[src/rtl/symm_pkg.sv]
// Shared types and helpers for the symmetric-orthogonalization sequencer:
// the FSM state encoding, the stage-enable bundle and the stage decode.
package symm_pkg;

   // Sequencer states; working states map one-to-one onto datapath stages
   typedef enum logic [3:0] {
      S_IDLE  = 4'd0,
      S_MUL1  = 4'd1,
      S_NORM  = 4'd2,
      S_SQRT  = 4'd3,
      S_SEL   = 4'd4,
      S_MUL23 = 4'd5,
      S_SUB   = 4'd6,
      S_MUL4  = 4'd7,
      S_ABS   = 4'd8,
      S_TEST  = 4'd9,
      S_DONE  = 4'd10
   } state_t;

   // One clock enable per datapath stage
   typedef struct packed {
      logic e_mul1;
      logic e_norm;
      logic e_sqrt;
      logic e_sel;
      logic e_mul2;
      logic e_mul3;
      logic e_sub;
      logic e_mul4;
      logic e_abs;
      logic e_test;
   } symm_en_t;

   // Stage counts of the first pass (mul1..test) and of a refinement pass (sel..test)
   localparam int N_STAGES_FIRST = 9;
   localparam int N_STAGES_LOOP  = 6;

   // Enable set belonging to a state; MUL23 drives both multipliers at once
   function automatic symm_en_t decode_en(input state_t s);
      symm_en_t e;
      e = '0;
      case (s)
         S_MUL1:  e.e_mul1 = 1'b1;
         S_NORM:  e.e_norm = 1'b1;
         S_SQRT:  e.e_sqrt = 1'b1;
         S_SEL:   e.e_sel  = 1'b1;
         S_MUL23: begin
            e.e_mul2 = 1'b1;
            e.e_mul3 = 1'b1;
         end
         S_SUB:   e.e_sub  = 1'b1;
         S_MUL4:  e.e_mul4 = 1'b1;
         S_ABS:   e.e_abs  = 1'b1;
         S_TEST:  e.e_test = 1'b1;
         default: e = '0;
      endcase
      return e;
   endfunction

   // Fixed stage order between MUL1 and TEST; anything else falls back to IDLE
   function automatic state_t next_stage(input state_t s);
      state_t n;
      case (s)
         S_MUL1:  n = S_NORM;
         S_NORM:  n = S_SQRT;
         S_SQRT:  n = S_SEL;
         S_SEL:   n = S_MUL23;
         S_MUL23: n = S_SUB;
         S_SUB:   n = S_MUL4;
         S_MUL4:  n = S_ABS;
         S_ABS:   n = S_TEST;
         default: n = S_IDLE;
      endcase
      return n;
   endfunction

endpackage

[src/rtl/symm_dwell_cnt.sv]
// Stage dwell timer: loadable down-counter that flags the last cycle of a
// stage (count at zero). Holds at zero until the next load.
module symm_dwell_cnt #(
   parameter int W = 2
) (
   input  logic         clk,
   input  logic         rst_n,
   input  logic         load_i,
   input  logic [W-1:0] load_val_i,
   output logic         last_o
);

   logic [W-1:0] cnt_q, cnt_d;

   // Load on a state change, otherwise count down and stop at zero
   always_comb begin
      cnt_d = cnt_q;
      if (load_i) begin
         cnt_d = load_val_i;
      end else if (cnt_q != '0) begin
         cnt_d = cnt_q - W'(1);
      end
   end

   // Counter register, cleared by the asynchronous reset
   always_ff @(posedge clk or negedge rst_n) begin
      if (!rst_n) begin
         cnt_q <= '0;
      end else begin
         cnt_q <= cnt_d;
      end
   end

   assign last_o = (cnt_q == '0);

endmodule

[src/rtl/symm_sequencer.sv]
// Sequencer for the 4x4 symmetric-orthogonalization datapath. Walks the
// stages with per-stage clock enables on a single clock, then repeats the
// sel..test refinement loop until the test stage reports orthogonality or
// the pass budget runs out. All outputs are flops fed from the next state,
// so they change together with the state register and clear asynchronously.
module symm_sequencer
   import symm_pkg::*;
#(
   parameter int STAGE_CYC = 2,
   parameter int MAX_ITER  = 8,
   parameter int ITER_W    = 4
) (
   input  logic              clk_symm,
   input  logic              rst_symm_n,
   input  logic              go_symm,
   input  logic              is_orth,
   output logic              symm_busy,
   output logic              symm_done,
   output logic              symm_timeout,
   output logic [ITER_W-1:0] iter_count,
   output logic              en_mul1,
   output logic              en_norm,
   output logic              en_sqrt,
   output logic              en_sel,
   output logic              en_mul2,
   output logic              en_mul3,
   output logic              en_sub,
   output logic              en_mul4,
   output logic              en_abs,
   output logic              en_test,
   output logic              select
);

   localparam int              DW         = $clog2(STAGE_CYC + 1);
   localparam logic [DW-1:0]   DWELL_LOAD = DW'(STAGE_CYC - 1);
   localparam logic [ITER_W-1:0] ITER_LAST = ITER_W'(MAX_ITER - 1);

   state_t              state_q, state_d;
   logic [ITER_W-1:0]   iter_q, iter_d;
   logic                sel_q, sel_d;
   logic                tmo_q, tmo_d;
   symm_en_t            en_q;
   logic                busy_q;
   logic                done_q;
   logic                dwell_last;
   logic                dwell_load;

   // Every state change restarts the dwell timer for the new stage
   assign dwell_load = (state_d != state_q);

   symm_dwell_cnt #(
      .W (DW)
   ) u_dwell (
      .clk        (clk_symm),
      .rst_n      (rst_symm_n),
      .load_i     (dwell_load),
      .load_val_i (DWELL_LOAD),
      .last_o     (dwell_last)
   );

   // Next-state logic: start on go in IDLE, advance at the end of each dwell,
   // decide loop/finish from is_orth only on the last TEST cycle
   always_comb begin
      state_d = state_q;
      iter_d  = iter_q;
      sel_d   = sel_q;
      tmo_d   = tmo_q;
      case (state_q)
         S_IDLE: begin
            if (go_symm) begin
               state_d = S_MUL1;
               iter_d  = '0;
               sel_d   = 1'b0;
               tmo_d   = 1'b0;
            end
         end
         S_TEST: begin
            if (dwell_last) begin
               if (is_orth) begin
                  state_d = S_DONE;
                  tmo_d   = 1'b0;
               end else if (iter_q == ITER_LAST) begin
                  state_d = S_DONE;
                  tmo_d   = 1'b1;
               end else begin
                  state_d = S_SEL;
                  sel_d   = 1'b1;
                  iter_d  = (iter_q == '1) ? iter_q : iter_q + ITER_W'(1);
               end
            end
         end
         S_DONE: begin
            state_d = S_IDLE;
         end
         default: begin
            if (dwell_last) begin
               state_d = next_stage(state_q);
            end
         end
      endcase
   end

   // State, loop bookkeeping and registered output decode
   always_ff @(posedge clk_symm or negedge rst_symm_n) begin
      if (!rst_symm_n) begin
         state_q <= S_IDLE;
         iter_q  <= '0;
         sel_q   <= 1'b0;
         tmo_q   <= 1'b0;
         en_q    <= '0;
         busy_q  <= 1'b0;
         done_q  <= 1'b0;
      end else begin
         state_q <= state_d;
         iter_q  <= iter_d;
         sel_q   <= sel_d;
         tmo_q   <= tmo_d;
         en_q    <= decode_en(state_d);
         busy_q  <= (state_d != S_IDLE);
         done_q  <= (state_d == S_DONE);
      end
   end

   assign symm_busy    = busy_q;
   assign symm_done    = done_q;
   assign symm_timeout = tmo_q;
   assign iter_count   = iter_q;
   assign select       = sel_q;

   assign en_mul1 = en_q.e_mul1;
   assign en_norm = en_q.e_norm;
   assign en_sqrt = en_q.e_sqrt;
   assign en_sel  = en_q.e_sel;
   assign en_mul2 = en_q.e_mul2;
   assign en_mul3 = en_q.e_mul3;
   assign en_sub  = en_q.e_sub;
   assign en_mul4 = en_q.e_mul4;
   assign en_abs  = en_q.e_abs;
   assign en_test = en_q.e_test;

endmodule

[config.mk]
export PLATFORM = asap7
export DESIGN_NAME = symm_sequencer
export DESIGN_NICKNAME = d
export VERILOG_FILES = /design/src/rtl/symm_pkg.sv /design/src/rtl/symm_dwell_cnt.sv /design/src/rtl/symm_sequencer.sv
export SDC_FILE = /design/constraint.sdc
export NUM_CORES = 1
export LEC_CHECK = 0
export BUFFER_PORTS_ARGS = -buffer_cell BUFx2_ASAP7_75t_R
export CAP_MARGIN = 20
export CORE_ASPECT_RATIO = 0.7
export CORE_MARGIN = 1
export CORE_UTILIZATION = 58
export CORNER = BC
export CTS_BUF_LIST = BUFx4_ASAP7_75t_R
export CTS_CLUSTER_SIZE = 25
export DETAILED_ROUTE_END_ITERATION = 10
export GPL_TIMING_DRIVEN = 0
export HOLD_SLACK_MARGIN = 3.0
export PLACE_DENSITY = 0.83
export SYNTH_ARGS = -nofsm -noshare
export SYNTH_HDL_FRONTEND = slang
export SYNTH_SLANG_ARGS = --single-unit
[constraint.sdc]
# times in ps, capacitances in fF
create_clock -name clk_symm -period 250 [get_ports clk_symm]
set_input_delay 50 -clock clk_symm [delete_from_list [all_inputs] [get_ports clk_symm]]
set_output_delay 50 -clock clk_symm [all_outputs]
set_load 3 [all_outputs]
After elaboration in Yosys (flattened, before gate mapping)
Memories as Yosys holds them, arrays and structs flattened.
Index checks and enable logic that the tools add are counted.
- add/subtract/negate cells: 2
- equal/unequal tests: 21
- mux-type cells: 32
- reductions and logical operators: 9
- operators with widths (operator ; count):
    $mux W4 ; 10
    $eq A4 B4 Y1 const B ; 6
    $eq A4 B3 Y1 const B ; 5
    $mux W1 ; 15
    $pmux W4 S3 ; 1
    $ne A2 B2 Y1 const B ; 5
    $eq A4 B2 Y1 const B ; 2
    $pmux W4 S2 ; 1
    $mux W2 ; 3
    $reduce_and A6 Y1 ; 1
    $reduce_bool A2 Y1 ; 3
    $reduce_and A5 Y1 ; 1
    $add A4 B1 Y4 const B ; 1
    $eq A4 B1 Y1 const B ; 1
    $logic_not A4 Y1 ; 1
    $ne A4 B4 Y1 ; 1
    $pmux W1 S2 ; 2
    $reduce_and A4 Y1 ; 1
    $reduce_bool A4 Y1 ; 1
    $ne A3 B3 Y1 const B ; 1
    $logic_not A2 Y1 ; 1
    $sub A2 B1 Y2 const B ; 1
- register bits: 24
- memory bits (read-only): 64
- bits of input ports: 4
- output and inout bits: 18
- word-level logic and storage cells: 82
- memories kept: 1
- memories (name ; depth ; width ; read ports ; clocked after Yosys merged registers in ; write ports ; RTL line ; text):
    (no name shown) ; 16 ; 4 ; 1 ; 0 ; 0 ; symm_pkg.sv:63 ; case (s)

Longest topological paths before layout
- word-level depth: 7
- gate-level depth with buffers: 8
- gate-level depth less buffers: 7

Modules after synthesis
Synthesis repeated with hierarchy kept, for this count alone.
- cells, all modules: 146
- area, all modules: 20.325 sq um
- by module, submodules not included (module ; instances ; cells each ; area each (sq um) ; sequential area each (sq um)):
    symm_sequencer ; 1 ; 136 ; 18.706 ; 7.961
    symm_dwell_cnt ; 1 ; 10 ; 1.618 ; 0.758

Least setup slack after synthesis
OpenSTA, ideal clock, no wires.
- path type: flip-flop to flip-flop
- start point: register u_dwell.cnt_q[0]
- end point: register en_q, in the netlist en_norm
- arrival time: 182.8 ps
- data required time: 235.2 ps
- slack: 52.4 ps
- cell stages (with the launch flop): 7
- path buffers: 0
- clock period less this slack: 197.6 ps
- cells stage by stage: DFFASRHQNx1 -> NAND2x2 -> AO211x2 -> AND5x2 -> AOI21x1 -> INVx5 -> AND3x2
- word-level cells in the longest chain between the ends: 5
- elaborated cells on any way between the ends: 6
- classes of those cells: eq/ne: 1; mux: 4; reduce/logical: 1
- RTL lines (what ; RTL line ; text):
    start, declared ; symm_dwell_cnt.sv:13 ; logic [W-1:0] cnt_q, cnt_d;
    start signal, assigned ; symm_dwell_cnt.sv:30 ; cnt_q <= cnt_d;
    $logic_not A2 Y1 (*) ; symm_dwell_cnt.sv:34 ; assign last_o = (cnt_q == '0);
    $mux W4, on equally long branches ; symm_sequencer.sv:96, symm_sequencer.sv:78 ;
    $pmux W4 S3 (*) ; symm_sequencer.sv:68 ; case (state_q)
    net state_d[1] ; symm_sequencer.sv:38 ; state_t state_q, state_d;
    $eq A4 B2 Y1 (*) ; symm_pkg.sv:42 ; case (s)
    $mux W1 (*) ; symm_pkg.sv:42 ;
    end signal, assigned ; symm_sequencer.sv:118 ; en_q <= decode_en(state_d);
    end, declared ; symm_sequencer.sv:42 ; symm_en_t en_q;
The timed path passes the listed nets; every way through them passes the cells marked *.
A chain may end at the register's enable or synchronous reset.

Final worst setup path
- start point: register u_dwell.cnt_q[0]
- end point: register en_q, in the netlist en_sub
- word-level cells in the longest chain between the ends: 5
- elaborated cells on any way between the ends: 6
- classes of those cells: eq/ne: 1; mux: 4; reduce/logical: 1
- RTL lines (what ; RTL line):
    $logic_not A2 Y1 (*) ; symm_dwell_cnt.sv:34
    $mux W4, on equally long branches ; symm_sequencer.sv:96, symm_sequencer.sv:78
    $pmux W4 S3 (*) ; symm_sequencer.sv:68
    net state_d[1] ; symm_sequencer.sv:38
    $eq A4 B3 Y1 (*) ; symm_pkg.sv:42
    $mux W1 (*) ; symm_pkg.sv:42
Marked as above.

==> metrics.md <==
| Metric | Value |
|---|---|
| Status | completed |
| Pin count of the biggest net entering global routing | 24 |
| Number of synthesized register bits | 23 |
| Clk sinks | 23 |
| First-pass GRT wire length | 493 um |
| Ys flop type | DFFASRHQNx1 |
| Total Routing Usage GR | 0.0679 |
| Final setup fails | 0 |
| Worst-path clk slew | 18 ps |
| Area leader, netlist | DFFASRHQNx1 |
| Max cap viols | 0 |
| Final #Nets | 175 |
| Die Y | 6.64 um |
| Crit path time final | 215 ps |
| R2r endpoint | en_sub$_DFF_PN0_ |
| Post-CTS setup buffers | 0 |
| Worst-margin pin slew | just over 70 ps |
| Commonest cells in the netlist | DFFASRHQNx1 (23), INVx1 (23), AND3x1 (9) |
| Root Driver | BUFx4 |
| Crit path arrival time | 241 ps |
| Sequential area share after synthesis | 0.488 |
| Antenna diodes | 0 |
| Vias/cell | 6.13 |
| Reg2Reg Setup Slack | 35 ps |
| Post-route setup TNS | 0 ps |
| Worst Setup Start Kind | flip-flop |
| Worst Hold Class | input pin to async pin |
| # IOs | 22 |
| H-tree lvl count | 1 |
| Required @ worst endpoint | 276 ps |
| Residual DRC | 0 |
| Mapped Area | 17.9 um^2 |
| ANT nets after route | 0 |
| WL M2 | about 110 um |
| M4 WL | 31 um |
| Avg Cell Area, Syn | 0.145 um^2 |
| Mapped Cells | between 100 and 150 |
| # fillers | 144 |
| Critical path endpoint category | flip-flop |
| Vias | 1,238 |
| Number of port buffers | 21 |
| Vias in the first global route | 1,089 |
| M3 wire len | 137 um |
| 1st-iter DRT viols | 13 |
| DR WL/cell | ~1.4 um |
| Total chip power | approximately 0.7 mW |
| Leak | between 10 and 15 nW |
| Starting density of the core | 0.628 |
| Top cell type's share of synthesized area | 0.488 |
| CORE AREA | roughly 28 um^2 |
| Proportion of layout cells with a drive suffix above 1 | 0.318 |
| Critical R2R Launch | u_dwell.cnt_q[0]$_DFFE_PN0P_ |
| Die area | 57.3 um^2 |
| Cell variety after synth | 33 |
| Crit Path Class | flip-flop to flip-flop |
| R2R depth | 6 |
| Die W | 8.63 um |
| Asr flop ratio synth | 1.00 |
| Max-slew violation count | 0 |
| Post-cts hold buffer count | 0 |
| CP max FO | 8 |
| Routability cong. | 0.473 |
| Final WL | 290 um |
| DP HPWL | about 230 um |
| Synthesis warning total | 1 |
| DR pass1 iterations | 3 |
| Final worst-path cycle share | 0.860 |
| PwrDens | roughly 32,000 mW/mm^2 |
| RSZ-0062 raised after global routing | no |
| Achievable frequency | roughly 4.7 GHz |
| Worst VDD drop | 6.75 mV |
| FP Rows | 16 |
| Max Buffers Root-to-Sink | 2 |
| CTS tree | done |
| P&R area growth vs syn | 21.5% |
| Worst Skew | 2.77 ps |
| Grt total ovfl | 0 |
| Synth area leaders | DFFASRHQNx1 (49%), INVx1 (5.6%), AND3x1 (4.4%) |
| Post_cts resized | 0 |
| Max transition margin | 0.774 |
| Inserted Clock Buffers | 3 |
| Final hold vios | 0 |
| Worst-skew pair later-pin latency | 40 ps |
per-stage QoR:
stage	setup slack, ps	utilization	std cells	hold slack (ps)	instance area (um^2)
finish	35.0	0.762	202	18.2	21.7
global route	31.7	0.762	202	18.4	21.7
CTS	38.1	0.762	202	19.1	21.7
detailed placement	42.2	0.748	198	45.3	21.3
global placement	43.0	0.748	198	45.0	21.3
floorplan	52.4	-	145	33.1	18.8
cells by family after synthesis:
family / count (synthesis) / share of synthesized area
AO/OA/AOI/OAI: 23 / 0.153
buffers and inverters: 32 / 0.102
flip-flops: 23 / 0.488
other: 1 / 0.00245
AND/OR/NAND/NOR: 44 / 0.255
power breakdown:
part / switching [mW] / total [mW] / internal, mW
Sequential: 0.0333 / 0.207 / 0.173
Combinational: 0.243 / 0.416 / 0.174
Clock: 0.0398 / 0.0781 / 0.0384
Total: 0.316 / 0.701 / 0.386
sequential cells by signal (all words and copies together), names as in the netlist:
name           count
iter_count         4
state_q            4
u_dwell.cnt_q      2
en_abs             1
en_mul1            1
en_mul2            1
en_mul4            1
en_norm            1
en_sel             1
en_sqrt            1
en_sub             1
en_test            1
select             1
symm_busy          1
symm_done          1
symm_timeout       1
per-layer routing:
metal  track usage  part of all wire  vias to the layer above
M4          0.0261              0.11                       18
M3           0.135              0.47                       79
M6               0                 0                        0
M7               0                 0                        -
M5          0.0223             0.045                        0
M2           0.150              0.37                      669
M1               -                 -                      472
area by class of cell:
type | count | area, um^2 | share of cell area
Buffer | 6 | 0.583 | 0.0269
Multi-Input combinational cell | 67 | 7.28 | 0.335
Timing Repair Buffer | 21 | 1.53 | 0.0706
Sequential cell | 23 | 8.72 | 0.402
Clock buffer | 4 | 0.408 | 0.0188
Inverter | 26 | 1.24 | 0.0571
Tie cell | 23 | 1.01 | 0.0464
Tap cell | 32 | 0.933 | 0.0430
worst max-delay path, stage by stage (launching register included):
cell and delay [ps]:
DFFASRHQNx1 57, NAND2x2 25, AO211x2 26, AND5x2 33
AOI21x1 23, INVx5 12, AND3x2 21
placed cells by master (no fill, tap or decap), types with 2 or more instances in the layout:
master       count
BUFx2           23
AND2x2           3
AOI21x1          5
AND3x2           4
AND3x1           9
NAND2x1          5
BUFx3            2
OAI21x1          6
OR3x1            5
BUFx4            4
OA211x2          3
INVx1           23
AND4x1           3
OA21x2           3
OR2x2            2
OR4x1            2
TIEHIx1         23
AO21x1           2
NOR2x1           6
DFFASRHQNx1     23
how the worst max path moves through the flow:
stage,from,end,slack [ps]
CTS,u_dwell.cnt_q[0]$_DFFE_PN0P_,en_sub$_DFF_PN0_,38
global route,u_dwell.cnt_q[0]$_DFFE_PN0P_,en_mul4$_DFF_PN0_,32
global placement,u_dwell.cnt_q[0]$_DFFE_PN0P_,en_norm$_DFF_PN0_,43
finish,u_dwell.cnt_q[0]$_DFFE_PN0P_,en_sub$_DFF_PN0_,35
detailed placement,u_dwell.cnt_q[0]$_DFFE_PN0P_,en_sqrt$_DFF_PN0_,42
floorplan,u_dwell.cnt_q[0]$_DFFE_PN0P_,en_norm$_DFF_PN0_,52
(Power assumes the default switching activity.)
